`src/rtl/fetch_unit.sv`:
```
// Instruction fetch stage: owns the PC, issues sequential word requests to imem and
// buffers in-order responses for decode; a redirect flushes buffered and in-flight fetches.
module fetch_unit #(
  parameter int              XLEN     = 32,
  parameter logic [XLEN-1:0] RESET_PC = '0,
  parameter int              DEPTH    = 2
) (
  input  logic            clk,
  input  logic            rst_n,
  output logic            imem_req_valid,
  input  logic            imem_req_ready,
  output logic [XLEN-1:0] imem_req_addr,
  input  logic            imem_resp_valid,
  input  logic [XLEN-1:0] imem_resp_data,
  input  logic            redirect_valid,
  input  logic [XLEN-1:0] redirect_pc,
  output logic            inst_valid,
  input  logic            inst_ready,
  output logic [XLEN-1:0] inst,
  output logic [XLEN-1:0] inst_pc
);

  localparam int CW = $clog2(DEPTH + 1);
  localparam int PW = (DEPTH > 1) ? $clog2(DEPTH) : 1;
  localparam logic [XLEN-1:0] NOP = XLEN'(32'h0000_0013);

  logic [XLEN-1:0] pc_q, pc_d;
  logic [CW-1:0]   inflight_q, inflight_d;
  logic [CW-1:0]   drop_q, drop_d;
  logic [CW-1:0]   count_q, count_d;
  logic [PW-1:0]   head_q, head_d, tail_q, tail_d;
  logic [PW-1:0]   pq_head_q, pq_head_d, pq_tail_q, pq_tail_d;

  logic [XLEN-1:0] fifo_data_q [DEPTH];
  logic [XLEN-1:0] fifo_pc_q   [DEPTH];
  logic [XLEN-1:0] pq_q        [DEPTH];

  logic          req_fire, resp_fire, resp_keep, pop;
  logic [CW:0]   slots_used;

  function automatic logic [PW-1:0] ptr_inc(input logic [PW-1:0] p);
    return (p == PW'(DEPTH - 1)) ? '0 : p + 1'b1;
  endfunction

  // The slot being popped this cycle counts as free, which keeps one fetch per cycle
  // in steady state; the request gate then depends combinationally on inst_ready.
  assign pop        = inst_valid && inst_ready;
  assign slots_used = {1'b0, inflight_q} + {1'b0, count_q} - {{CW{1'b0}}, pop};

  assign imem_req_valid = rst_n && !redirect_valid && (slots_used < (CW+1)'(DEPTH));
  assign imem_req_addr  = pc_q;
  assign req_fire       = imem_req_valid && imem_req_ready;
  assign resp_fire      = imem_resp_valid && (inflight_q != '0);
  assign resp_keep      = resp_fire && (drop_q == '0) && !redirect_valid;

  assign inst_valid = (count_q != '0);
  assign inst       = inst_valid ? fifo_data_q[head_q] : NOP;
  assign inst_pc    = inst_valid ? fifo_pc_q[head_q] : '0;

  always_comb begin
    // NOTE: every always_comb target gets a default first so no path infers a latch.
    pc_d       = pc_q;
    inflight_d = inflight_q + CW'(req_fire) - CW'(resp_fire);
    drop_d     = drop_q;
    count_d    = count_q;
    head_d     = head_q;
    tail_d     = tail_q;
    pq_head_d  = pq_head_q;
    pq_tail_d  = pq_tail_q;

    if (req_fire)  pq_tail_d = ptr_inc(pq_tail_q);
    if (resp_fire) pq_head_d = ptr_inc(pq_head_q);

    if (redirect_valid) begin
      // Everything still outstanding after this edge belongs to the old path.
      pc_d    = redirect_pc & ~XLEN'(3);
      drop_d  = inflight_d;
      count_d = '0;
      head_d  = '0;
      tail_d  = '0;
    end else begin
      if (req_fire) pc_d = pc_q + XLEN'(4);
      if (resp_fire && (drop_q != '0)) drop_d = drop_q - 1'b1;
      if (resp_keep) tail_d = ptr_inc(tail_q);
      if (pop)       head_d = ptr_inc(head_q);
      count_d = count_q + CW'(resp_keep) - CW'(pop);
    end
  end

  always_ff @(posedge clk or negedge rst_n) begin
    if (!rst_n) begin
      pc_q       <= RESET_PC;
      inflight_q <= '0;
      drop_q     <= '0;
      count_q    <= '0;
      head_q     <= '0;
      tail_q     <= '0;
      pq_head_q  <= '0;
      pq_tail_q  <= '0;
    end else begin
      pc_q       <= pc_d;
      inflight_q <= inflight_d;
      drop_q     <= drop_d;
      count_q    <= count_d;
      head_q     <= head_d;
      tail_q     <= tail_d;
      pq_head_q  <= pq_head_d;
      pq_tail_q  <= pq_tail_d;
    end
  end

  // NOTE: storage arrays are not reset; the counters and pointers alone define validity.
  always_ff @(posedge clk) begin
    if (req_fire) pq_q[pq_tail_q] <= pc_q;
    if (resp_keep) begin
      fifo_data_q[tail_q] <= imem_resp_data;
      fifo_pc_q[tail_q]   <= pq_q[pq_head_q];
    end
  end

  a_no_orphan_resp: assert property (@(posedge clk) disable iff (!rst_n)
    !(imem_resp_valid && (inflight_q == '0)));
  a_drop_bounded: assert property (@(posedge clk) disable iff (!rst_n)
    drop_q <= inflight_q);
  a_credit_bounded: assert property (@(posedge clk) disable iff (!rst_n)
    ({1'b0, inflight_q} + {1'b0, count_q}) <= (CW+1)'(DEPTH));

endmodule

```
`config.mk`:
```
export PLATFORM = ihp-sg13g2
export DESIGN_NAME = fetch_unit
export DESIGN_NICKNAME = d
export VERILOG_FILES = /design/src/rtl/fetch_unit.sv
export SDC_FILE = /design/constraint.sdc
export NUM_CORES = 1
export LEC_CHECK = 0
export ABC_CLOCK_PERIOD_IN_PS = 1900
export BUFFER_PORTS_ARGS = -buffer_cell sg13g2_buf_2
export CAP_MARGIN = 20
export CORE_UTILIZATION = 23
export CTS_BUF_LIST = sg13g2_buf_16
export DETAILED_ROUTE_END_ITERATION = 7
export PLACE_DENSITY = 0.46
export RECOVER_POWER = 100
export SLEW_MARGIN = 10
export SYNTH_ARGS = -nofsm -noshare
export SYNTH_HDL_FRONTEND = slang
export SYNTH_SLANG_ARGS = --single-unit
```
`constraint.sdc`:
```
create_clock -name clk -period 1.9 [get_ports clk]
set_clock_uncertainty 0.2 [all_clocks]
set_input_delay 0.38 -clock clk [delete_from_list [all_inputs] [get_ports clk]]
set_output_delay 0.38 -clock clk [all_outputs]
set_load 0.005 [all_outputs]
```
Word-level counts from Yosys, hierarchy flattened
Memories as Yosys holds them, arrays and structs flattened.
Index checks and enable logic that the tools add are counted.

word-level totals
  memories = 3
  register bits after elaboration = 42
  bits of input ports = 70
  memory bits (writable) = 192

cells by class
  add/sub/neg operators = 12
  muxes and demuxes = 19
  order comparisons = 1
  reductions and logical operators = 17

memory list
  name         depth  width  rd ports  clocked after memory_dff  wr ports  line  RTL
  fifo_data_q  2      32     1         0                         1         34    logic [XLEN-1:0] fifo_data_q [DEPTH];
  fifo_pc_q    2      32     1         0                         1         35    logic [XLEN-1:0] fifo_pc_q [DEPTH];
  pq_q         2      32     1         0                         1         36    logic [XLEN-1:0] pq_q [DEPTH];

operator list
  cell                     count
  $mux W32                 4
  $add A32 B3 Y32 const B  1
  $reduce_bool A2 Y1       7
  $mux W1                  12
  $logic_and A1 B1 Y1      8
  $mux W2                  3
  $add A1 B1 Y1 const B    4
  $add A2 B1 Y2            2
  $sub A2 B1 Y2            2
  $add A2 B2 Y3            1
  $lt A3 B2 Y1 const B     1
  $sub A3 B1 Y3            1
  $logic_not A2 Y1         1
  $sub A2 B1 Y2 const B    1
  $logic_not A1 Y1         1

Depth between registers and ports, before layout
Gate-level depths: netlist (run 1).

  word-level depth = 9
  depth in mapped cells = 10
  depth with buffers taken out = 6

Worst setup path before layout (run 1)
No wires, ideal clock.

  kind = input port to flip-flop
  from = input redirect_valid
  to = memory pq_q[0][17]
  setup time = 123 ps
  stages on the path = 8
  slack = 276 ps
  buffers on the path = 3
  data arrival time = 1302 ps
  cell sequence = buf_1 -> nor2b_1 -> and2_1 -> buf_1 -> nand2_1 -> nor2_2 -> buf_2 -> mux2_2

between the ends
  cells in the longest elaborated chain, start to end = 6

RTL lines
  what                               line  RTL
  start: declaration                 15    input logic redirect_valid,
  $logic_not A1 Y1                   50    assign imem_req_valid = rst_n && !redirect_valid && (slots_used < (CW+1)'(DEPTH));
  $logic_and A1 B1 Y1 (2 in series)  50
  $logic_and A1 B1 Y1                52    assign req_fire = imem_req_valid && imem_req_ready;
  $mux W1                            114   if (req_fire) pq_q[pq_tail_q] <= pc_q;
  $mux W1 (not written as such)      114
  end: declaration                   36

No other way between the ends.

Final worst setup path (run 1)
  from = register count_q[0]
  to = output inst_pc[22]

between the ends
  cells in the longest elaborated chain, start to end = 2

RTL lines
  what                      line  RTL
  start: declaration        30    logic [CW-1:0] count_q, count_d;
  start signal: assignment  104   count_q <= count_d;
  $reduce_bool A2 Y1        56    assign inst_valid = (count_q != '0);
  $mux W32                  58    assign inst_pc = inst_valid ? fifo_pc_q[head_q] : '0;
  end: declaration          20    output logic [XLEN-1:0] inst_pc

No other way between the ends.

==> results of run 1 <==
==> cells in the mapped netlist (all sizes together) <==
cell and instances:
a21o 2, a21oi 130, a221oi 1, a22oi 15
and2 8, and3 4, and4 8, buf 102
dfrbpq 224, inv 14, mux2 129, nand2 123
nand2b 71, nand3 17, nand3b 4, nand4 15
nor2 44, nor2b 36, nor3 7, nor4 13
o21ai 57, or2 2, or3 1, tiehi 1
tielo 1, xnor2 13, xor2 7
==> routing by layer <==
layer	track usage	wire length, µm	share of wire
Metal2	0.117	21400	0.51
Metal3	0.0914	20600	0.48
Metal4	0.000358	394	0.0093
Metal5	0	0	0
==> worst max-delay path: cells and delay by family, from the launching register on <==
| family | cells | cell delay, ns |
|---|---|---|
| buf+inv | 4 | 0.50 |
| flops | 1 | 0.21 |
| simple gates | 1 | 0.10 |
| compound gates | 1 | 0.08 |
==> power by group through the flow <==
stage / combinational, W / sequential [W] / clock [W]
floorplan: 0.00236 / 0.00939 / 0
global placement: 0.00353 / 0.00960 / 0
detailed placement: 0.00356 / 0.00963 / 0
CTS: 0.00359 / 0.00958 / 0.00405
global route: 0.00389 / 0.00971 / 0.00423
finish: 0.00340 / 0.00955 / 0.00395
==> how the worst min path moves through the flow <==
stage	start	end	slack [ns]	cells after the start
after floorplan	fifo_pc_q[1][30]	fifo_pc_q[1][30]	0.06	2
after global placement	fifo_pc_q[1][22]	fifo_pc_q[1][22]	0.07	2
after detailed placement	fifo_pc_q[1][12]	fifo_pc_q[1][12]	0.08	2
after CTS	redirect_pc[21]	imem_req_addr[21]	0.07	3
after global routing	redirect_pc[14]	imem_req_addr[14]	0.07	3
final	fifo_pc_q[1][7]	fifo_pc_q[1][7]	0.08	2
==> flip-flops by register name, indices dropped and copies added, names as in the netlist <==
| name | flops |
|---|---|
| fifo_data_q | 64 |
| fifo_pc_q | 60 |
| pq_q | 60 |
| imem_req_addr | 30 |
| count_q | 2 |
| drop_q | 2 |
| inflight_q | 2 |
| head_q | 1 |
| pq_head_q | 1 |
| pq_tail_q | 1 |
| tail_q | 1 |
==> repair_timing <==
item                                    in CTS  in global routing
resized for setup                            2                  9
setup buffers                                0                  1
endpoints found under the setup margin      17                 22
pin swaps                                    0                  1
==> final cells by class <==
cell class,instances,share of cell area
Multi-Input combinational cell,707,0.312
Sequential cell,224,0.453
Inverter,14,0.00314
Timing Repair Buffer,329,0.113
Clock buffer,33,0.0618
Tie cell,188,0.0563
==> cells by family (layout without fill, tap and decap cells) <==
logic type,after synthesis,in the layout
AO/OA/AOI/OAI,205,205
XOR/XNOR,20,20
buffers and inverters,116,376
flip-flops,224,224
multiplexers,129,129
other,2,188
AND/OR/NAND/NOR,353,353
==> stage by stage <==
step | worst slack, ns | instance area, µm² | util | std cells
2_1_floorplan | 0.276 | 20900 | - | 1235
3_3_place_gp | 0.000868 | 23000 | 0.274 | 1461
3_5_place_dp | 0.0309 | 23000 | 0.274 | 1461
4_1_cts | 0.00885 | 24500 | 0.292 | 1494
5_1_grt | 0.0150 | 24200 | 0.290 | 1495
6_report | 0.160 | 24200 | 0.290 | 1495
==> out/metrics.yaml, run 1 <==
detailed_routing:
  drc: 0
  first_pass_iters: 6
  viasPerCell: 5.44
  vias: 8127
  wl_per_cell_um: 28.4
  drt_iter0_markers: 234
  postRouteAntennaNets: 0
  routed_wl_mm: 42.4
clocking:
  ctsHtreeMaxLevel: 2
  clock_latency_ns: 0.26
  clkSinkCount: 224
  cts-root-buf: "buf_16"
  cts-buffers-inserted: 33
  tritoncts: "built"
  clkTransAtPathRegs_ns: 0.02
  cts_hold_buffers: 0
  cts_max_path_buffers: 3
worst_setup_path:
  crit_type: "reg -> out"
  path_common_cell: "buf_2"
  crit_fanout: 8
  cp_cell_sequence: "nor2_1 > buf_8 > buf_1 > buf_2 > a21oi_1 > buf_2"
  cp.required_ns: 1.32
  crit_path_start: "count_q[0]"
  slowest_stage: "dfrbpq_2"
  worstPathArrival_ns: 1.16
  endpoint_kind: "primary output"
  r2r_cells: 6
  crit_path_max_incr_delay_ns: 0.21
  start_kind: "flip-flop"
  r2r_start: "imem_req_addr[12]"
  reg2reg_slack_ns: 0.19
  worstSetupEndpoint: "inst_pc[22]"
  reg2reg_to: "imem_req_addr[29]"
power:
  power.internal_w: 0.0132
  switchingPower_w: 0.00369
  power_frac_clock: 0.234
  peakVddDrop_mv: 12.1
  p_total_w: 0.0169
  p_per_area_mw_per_mm2: 697
  combPwrFrac: 0.201
  p_leak_nw: 3820
  switching_share: 0.218
  pwr-share-seq: 0.565
synthesis:
  synth_simple_gate_area_frac: 0.156
  synth_cell_types: 35
  synth_xor_area_frac: 0.0148
  postSynthCellCount: 1049
  synth.cell_area_mm2: 0.0196
  synth_compound_area_frac: 0.0969
  yosys.area.top_type: "dfrbpq_1"
  synth_top_area_share: 0.560
  synth.yosys.warnings: 1
  ys_seq_elements: 224
  yosysSeqAreaShare: 0.560
  syn_area_per_cell_um2: 18.7
  yosys-mux-area-fraction: 0.120
  synth.area.top_cells: "dfrbpq_1, mux2_1, a21oi_1, nand2_1, nand2b_1"
  synth_comb_area_leader: "simple AND/OR/NAND/NOR gates"
run:
  maxCapViolations: 0
finish:
  nFillCells: 5660
  mostFrequentLayoutCells: "dfrbpq_1, buf_1, tiehi"
  diodes: 0
  syn2layout_area_growth_pct: 23.7
  multi_input_area_mm2: 0.00757
  layout_commonest_cell: "dfrbpq_1"
  final_nets: 1567
  drive_gt1_frac: 0.100
  register_area_mm2: 0.0110
timing:
  setup_tns_ns: 0
  slew-limit-headroom: 0.846
  hold_viol_final: 0
  drv_fanout: 0
  clock.fmax_ghz: 0.575
  post-route-period-util: 0.916
  rsz0062_at_grt: "no"
  timing.final.max_slew_violations: 0
  period_needed_ns: 1.74
  setup_viol: 0
  fin_hold_ws_ns: 0.0802
  worst_pin_slew_ns: 0.387
floorplan:
  tapCellCount: 0
  die_y_um: 327
  initial_utilization: 0.234
  die_w_um: 327
  core_mm2: 0.0837
  die-area_mm2: 0.107
  rows: 76
  io_pins: 168
global_routing:
  grt_pass1_wl_mm: 63.3
  grt_max_degree: 9
  grt-ovfl-total: 0
  grt_pass1_vias: 8840
  grt_antenna_before_repair: 0
  grt_usage: 0.0517
outcome:
  status: "complete, no violations"
placed_design:
  io_buffers: 161
  hpwlAfterDp_mm: 33.6
  gp_congestion: 0.515
min_path:
  hp-class: "reg -> reg"
No activity file was read; power rests on OpenSTA's default activity.
==> run 2: changes to the inputs <==
ABC_AREA = 1   (was not set)
CAP_MARGIN = 5   (was 20)
==> run 2 against run 1 <==
Net effect: the run now ends with setup timing unresolved; area after synthesis fell by 3.6%; first-iteration DRC count rose by 20%; fmax fell by 26%; core utilization rose by 1.5 points; critical path depth rose by 11; via count rose by 3.6%; critical path type is now reg -> reg; largest cell class unchanged; highest routed layer unchanged.
==> out/metrics.yaml, run 2 <==
clocking:
  clkSinkCount: 224  # unchanged
  cts_hold_buffers: 0  # unchanged
  tritoncts: "built"
  clock_latency_ns: 0.26  # about the same
  cts-buffers-inserted: 33  # unchanged
  cts-root-buf: "buf_16"
  clkTransAtPathRegs_ns: 0.02  # about the same
  cts_max_path_buffers: 3  # unchanged
  ctsHtreeMaxLevel: 2  # unchanged
worst_setup_path:
  crit_buf_inv: 1  # -3
  cp.required_ns: 1.84  # +0.52 ns
  slowest_stage: "dfrbpq_2"
  start_kind: "flip-flop"
  cp_cell_sequence: "nand2_2 > nor3_2 > nand4_1 > nor3_2 > nand4_1 > buf_2 > nor3_2 > nand4_1 > nor3_2 > nand3_1 > nor3_2 > nand3_1 > nor3_2 > nand2_2 > nand2_2 > nand3_1 > nand2_1"
  crit_fanout: 4  # -4
  crit_path_max_incr_delay_ns: 0.18  # -0.03 ns
  crit_family: "simple AND/OR/NAND/NOR gates"
  endpoint_kind: "flip-flop"
  path_common_cell: "nor3_2"
  worstPathArrival_ns: 2.29  # +1.13 ns
  crit_type: "reg -> reg"
timing:
  slew-limit-headroom: 0.882  # +0.0362
  worst_slack_ns: -0.448  # -0.608 ns
  hold_viol_final: 0  # unchanged
  clock.fmax_ghz: 0.426  # -26%
  drv_fanout: 0  # unchanged
  setup_tns_ns: -3.43  # -3.43 ns
  setup_viol: 21  # +21
  fin_hold_ws_ns: 0.0845  # +0.00422 ns
  period_needed_ns: 2.35  # +0.608 ns
  timing.final.max_slew_violations: 0  # unchanged
  post-route-period-util: 1.24  # +0.320
  worst_pin_slew_ns: 0.296  # -0.0908 ns
  rsz0062_at_grt: "yes"
floorplan:
  die_w_um: 322  # -1.6%
  die-area_mm2: 0.103  # -3.2%
  tapCellCount: 0  # unchanged
  initial_utilization: 0.233  # -0.00125
  die_y_um: 322  # -1.6%
  io_pins: 168  # unchanged
  rows: 75  # -1.3%
  core_mm2: 0.0811  # -3.1%
finish:
  stdcell_count: 1592  # +6.5%
  max_flop_register: "fifo_data_q"
  fin_area_mm2: 0.0247  # +1.9%
  layout_commonest_cell: "dfrbpq_1"
  syn2layout_area_growth_pct: 30.8
  largest_reg_flops: 64  # unchanged
  nFillCells: 5438  # -3.9%
  final_nets: 1664  # +6.2%
  top_regs: "fifo_data_q (64), fifo_pc_q (60), pq_q (60)"
  mostFrequentLayoutCells: "dfrbpq_1, buf_1, tiehi"
  drive_gt1_frac: 0.157  # +0.0567
  diodes: 0  # unchanged
outcome:
  status: "finished with violations"
  violations: "setup timing"
placed_design:
  dp.cells: 1523  # +4.2%
  post_dp_cell_area_mm2: 0.0229  # -0.44%
  io_buffers: 161  # unchanged
  gp_congestion: 0.490  # -4.9%
  hpwlAfterDp_mm: 33.5  # -0.34%
power:
  peakVddDrop_mv: 10.1  # -16%
  p_total_w: 0.0182  # +7.7%
  p_leak_nw: 3650  # -4.6%
  combPwrFrac: 0.259  # +0.058
  p_per_area_mw_per_mm2: 736  # +5.7%
  power.internal_w: 0.0138  # +4.4%
  switchingPower_w: 0.00442  # +20%
  switching_share: 0.243  # +0.0243
  pwr-share-seq: 0.524  # -0.041
  power_frac_clock: 0.217  # -0.017
detailed_routing:
  metal4_length_um: 192  # -51%
  wl_metal3_mm: 18.9  # -8.1%
  drc: 0  # unchanged
  routed_wl_mm: 42.4  # about the same
  drt_iter0_markers: 280  # +20%
  vias: 8422  # +3.6%
  postRouteAntennaNets: 0  # unchanged
  wl_per_cell_um: 26.6  # -6.1%
  first_pass_iters: 4  # -2
  viasPerCell: 5.29  # -2.7%
  wl_metal2_mm: 23.3  # +8.8%
synthesis:
  synth.cell_area_mm2: 0.0189  # -3.6%
  yosysMostFrequentCell: "dfrbpq_1"
  synth.yosys.warnings: 1  # unchanged
  syn_area_per_cell_um2: 17.5  # -6.2%
  synth_cell_types: 26  # -26%
  yosys.area.top_type: "dfrbpq_1"
  synth_top_area_share: 0.581  # +0.0210
  ys_seq_elements: 224  # unchanged
  ys_top_cells_by_count: "dfrbpq_1, o21ai_1, nand2_1, inv_1, mux2_1"
  yosysSeqAreaShare: 0.581  # +0.0210
  ys.flop_type: "dfrbpq_1"
  synth.area.top_cells: "dfrbpq_1, o21ai_1, mux2_1, nand2_1, inv_1"
  postSynthCellCount: 1078  # +2.8%
global_routing:
  grt_pass1_vias: 9129  # +3.3%
  grt-ovfl-total: 0  # unchanged
  grt_pass1_wl_mm: 63.9  # +0.90%
  grt_max_degree: 9  # unchanged
  grt_antenna_before_repair: 0  # unchanged
  grt_usage: 0.0535  # +0.00183
run:
  maxCapViolations: 0  # unchanged
min_path:
  hp-class: "reg -> reg"
## run 2: cell count changes after synthesis, sizes merged, moves of 23 or more
cell,previous run,this run
buf,102,79
a221oi,1,30
nand2b,71,6
nand2,123,174
nor2b,36,1
inv,14,113
mux2,129,82
o21ai,57,180
a21oi,130,52
## run 2: cells by family after synthesis
logic type / after synthesis / share of synthesized area
AO/OA/AOI/OAI: 288 / 0.150
XOR/XNOR: 18 / 0.0138
buffers and inverters: 192 / 0.0643
flip-flops: 224 / 0.581
multiplexers: 82 / 0.0788
other: 2 / 0.000768
AND/OR/NAND/NOR: 272 / 0.112
## run 2: final cells by class
class	instances	area (µm²)	area share
timing repair buffer	374	3490	0.141
multi-input combinational	660	6720	0.272
clock buffer	33	1500	0.0606
sequential	224	11000	0.445
tie	188	1360	0.0552
inverter	113	642	0.0260
## run 2: repair_timing
action | 4_1_cts | 5_1_grt
setup buffers | 44 | 14
resized for setup | 31 | 44
pin swaps | 7 | 16
endpoints found under the setup margin | 51 | 94
endpoints found under the hold margin | 0 | 0
cloned | 0 | 0
## run 2: per-layer routing
layer,global-route usage,vias to the layer above,share of wire
Metal2,0.130,3747,0.55
Metal4,0,0,0.0045
Metal3,0.0878,34,0.45
Metal5,0,-,0
Metal1,-,4641,-
## run 2: through the flow
stage | utilization | setup slack [ns]
floorplan | - | -0.676
global route | 0.305 | -0.715
global placement | 0.282 | -0.368
detailed placement | 0.282 | -0.431
finish | 0.305 | -0.448
CTS | 0.306 | -0.443
## run 2: path summary, 6_finish.rpt
| check | start | end | slack (ns) | depth (start not counted) |
|---|---|---|---|---|
| setup / recovery | imem_req_addr[3] | imem_req_addr[31] | -0.45 | 17 |
| max in group asynchronous | rst_n | imem_req_addr[12] | 0.72 | 3 |
| hold reg to reg | pq_q[1][5] | pq_q[1][5] | 0.08 | 2 |
| setup reg to reg | imem_req_addr[3] | imem_req_addr[31] | -0.45 | 17 |
| min in group asynchronous | rst_n | imem_req_addr[29] | 0.44 | 2 |
| hold / removal | pq_q[1][5] | pq_q[1][5] | 0.08 | 2 |
## run 2: worst register-to-register path, delay by kind of cell (launching register included)
| family | cells | stage delay, ns |
|---|---|---|
| buf+inv | 1 | 0.11 |
| flops | 1 | 0.18 |
| simple gates | 16 | 1.75 |
## run 2: power groups by stage
stage | Combinational, W | Clock (W) | Sequential, W
after global routing | 0.00533 | 0.00422 | 0.00969
after CTS | 0.00477 | 0.00404 | 0.00955
after floorplan | 0.00270 | 0 | 0.00940
after detailed placement | 0.00452 | 0 | 0.00960
final | 0.00471 | 0.00395 | 0.00953
after global placement | 0.00449 | 0 | 0.00957
==> run 3: changes to the inputs <==
CTS_BUF_LIST = sg13g2_buf_4 sg13g2_buf_8   (was sg13g2_buf_16)
CTS_CLUSTER_DIAMETER = 40   (was not set)
RECOVER_POWER = not set   (was 100)
==> run 3 against run 2 <==
Net effect: the flow finishes with violations (fanout limit, setup timing); total power is 9.1% higher; critical path depth is 1 lower; via count is 4.7% higher; flip-flop and latch count stayed put; die area stayed put; highest routed layer unchanged; critical path type unchanged; global-route usage is 0.16 points higher.
==> out/metrics.yaml, run 3 (synthesized netlist as in run 2, its figures left out) <==
min_path:
  hp-class: "in -> reg"
  min_path_cells: 3  # +1
worst_setup_path:
  cp.required_ns: 1.89  # +0.05 ns
  r2r_cells: 16  # -1
  endpoint_kind: "flip-flop"
  crit_type: "reg -> reg"
  crit_fanout: 4  # unchanged
  start_kind: "flip-flop"
  worstPathArrival_ns: 2.30  # about the same
finish:
  drive_gt1_frac: 0.237  # +0.0798
  nFillCells: 5357  # -1.5%
  final_nets: 1743  # +4.7%
  syn2layout_area_growth_pct: 39.8
  largest_reg_flops: 64  # unchanged
  multi_input_area_mm2: 0.00675  # +0.38%
  mostFrequentLayoutCells: "dfrbpq_1, buf_2, tiehi"
  register_area_mm2: 0.0110  # about the same
  top_regs: "fifo_data_q (64), fifo_pc_q (60), pq_q (60)"
  layout_commonest_cell: "dfrbpq_1"
  diodes: 0  # unchanged
  max_flop_register: "fifo_data_q"
detailed_routing:
  routed_wl_mm: 43.5  # +2.5%
  wl_metal3_mm: 18.9  # +0.33%
  wl_metal2_mm: 24.0  # +2.8%
  drt_iter0_markers: 300  # +7.1%
  postRouteAntennaNets: 0  # unchanged
  vias: 8818  # +4.7%
  wl_per_cell_um: 25.4  # -4.8%
  viasPerCell: 5.14  # -2.8%
  first_pass_iters: 4  # unchanged
  drc: 0  # unchanged
  metal4_length_um: 531  # +180%
timing:
  drv_fanout: 1  # +1
  setup_viol: 10  # -52%
  worst_slack_ns: -0.410  # +0.0374 ns
  period_needed_ns: 2.31  # -0.0374 ns
  slew-limit-headroom: 0.889  # +0.00670
  clock.fmax_ghz: 0.433  # +1.6%
  post-route-period-util: 1.22  # -0.0197
  worst_pin_slew_ns: 0.280  # -0.0168 ns
  rsz0062_at_grt: "yes"
  timing.final.max_slew_violations: 0  # unchanged
  hold_viol_final: 0  # unchanged
  setup_tns_ns: -2.62  # +0.809 ns
global_routing:
  grt_pass1_vias: 9472  # +3.8%
  grt_max_degree: 17  # +8
  grt-ovfl-total: 0  # unchanged
  grt_usage: 0.0551  # +0.00159
  grt_antenna_before_repair: 0  # unchanged
  grt_pass1_wl_mm: 65.6  # +2.6%
floorplan:
  core_mm2: 0.0811  # unchanged
  die-area_mm2: 0.103  # unchanged
  die_y_um: 322  # unchanged
  io_pins: 168  # unchanged
  tapCellCount: 0  # unchanged
  rows: 75  # unchanged
  die_w_um: 322  # unchanged
  initial_utilization: 0.233  # unchanged
clocking:
  cts_max_path_buffers: 3  # unchanged
  cts-root-buf: "buf_8"
  clkTransAtPathRegs_ns: 0.03  # about the same
  tritoncts: "built"
  clkSinkCount: 224  # unchanged
  ctsHtreeMaxLevel: 4  # +2
  clock_latency_ns: 0.33  # +0.07 ns
  cts-buffers-inserted: 79  # +140%
power:
  power_frac_clock: 0.262  # +0.045
  p_total_w: 0.0198  # +9.1%
  power.internal_w: 0.0150  # +9.0%
  pwr-share-seq: 0.481  # -0.043
  peakVddDrop_mv: 9.07  # -11%
  switchingPower_w: 0.00482  # +9.2%
  p_per_area_mw_per_mm2: 751  # +2.0%
  switching_share: 0.243  # +0.000381
  p_leak_nw: 3580  # -1.9%
  combPwrFrac: 0.257  # -0.002
placed_design:
  gp_congestion: 0.490  # unchanged
  io_buffers: 161  # unchanged
  hpwlAfterDp_mm: 33.5  # unchanged
outcome:
  violations: "fanout limit, setup timing"
  status: "finished with violations"
run:
  maxCapViolations: 0  # unchanged
## run 3: cell types whose count changed in the layout (fill, tap and decap cells not counted), moves of 17 or more
cell           delta
inv_1            +17
dlygate4sd3_1    +27
buf_2            +56
buf_1            -72
buf_16           -34
buf_8           +105
## run 3: timing repair
item / CTS / global route
hold endpoints to repair: 20 / 10
gates resized for setup: 42 / 51
endpoints found under the setup margin: 68 / 103
setup buffers: 45 / 24
hold buffers: 19 / 8
pin swaps: 7 / 14
## run 3: critical path: stages (launching register included)
cell and delay (ns):
dfrbpq_2 0.19, nand2_2 0.06, nor3_2 0.08, nand4_1 0.16, nor3_2 0.14, nand4_1 0.12
buf_2 0.11, nor3_2 0.10, nand4_1 0.16, nor3_2 0.12, nand3_1 0.12, nor3_2 0.10
nand3_1 0.13, nor3_2 0.15, buf_1 0.10, nor2_1 0.03, o21ai_1 0.10
## run 3: power groups by stage
stage | clock [W] | combinational, W | sequential, W
after global placement | 0 | 0.00449 | 0.00957
after global routing | 0.00552 | 0.00573 | 0.00970
after floorplan | 0 | 0.00270 | 0.00940
final | 0.00519 | 0.00511 | 0.00954
after detailed placement | 0 | 0.00452 | 0.00960
after CTS | 0.00526 | 0.00488 | 0.00956
## run 3: metrics by stage
| stage | cell area [µm²] | utilization | instances | hold slack [ns] | setup slack (ns) |
|---|---|---|---|---|---|
| 6_report | 26400 | 0.326 | 1714 | 0.0465 | -0.410 |
| 5_1_grt | 26400 | 0.326 | 1714 | 0.0000606 | -0.708 |
| 4_1_cts | 26000 | 0.320 | 1707 | 0.00121 | -0.446 |
| 3_5_place_dp | 22900 | 0.282 | 1523 | 0.0797 | -0.431 |
| 3_3_place_gp | 22900 | 0.282 | 1522 | 0.0764 | -0.368 |
| 2_1_floorplan | 20300 | - | 1264 | 0.0676 | -0.676 |
## run 3: cell type report
class	instances	share of cell area
inverters	113	0.0246
tie cells	188	0.0517
repair buffers	407	0.165
clock buffers	88	0.0786
flip-flops and latches	224	0.416
multi-input cells	660	0.256
clock inverters	34	0.00831
## run 3: path summary, 6_finish.rpt
| kind | from | slack (ns) | endpoint |
|---|---|---|---|
| min in group asynchronous | rst_n | 0.23 | imem_req_addr[23] |
| hold reg to reg | pq_q[0][25] | 0.09 | pq_q[0][25] |
| setup / recovery | imem_req_addr[3] | -0.41 | imem_req_addr[30] |
| max in group asynchronous | rst_n | 0.85 | pq_tail_q |
| setup reg to reg | imem_req_addr[3] | -0.41 | imem_req_addr[30] |
| hold / removal | imem_resp_data[7] | 0.05 | fifo_data_q[0][7] |
## run 3: routing by layer
layer,GRT usage,vias to the layer above,part of all wire
Metal1,-,4857,-
Metal5,0,-,0
Metal4,0.000535,0,0.012
Metal2,0.133,3900,0.55
Metal3,0.0903,61,0.44
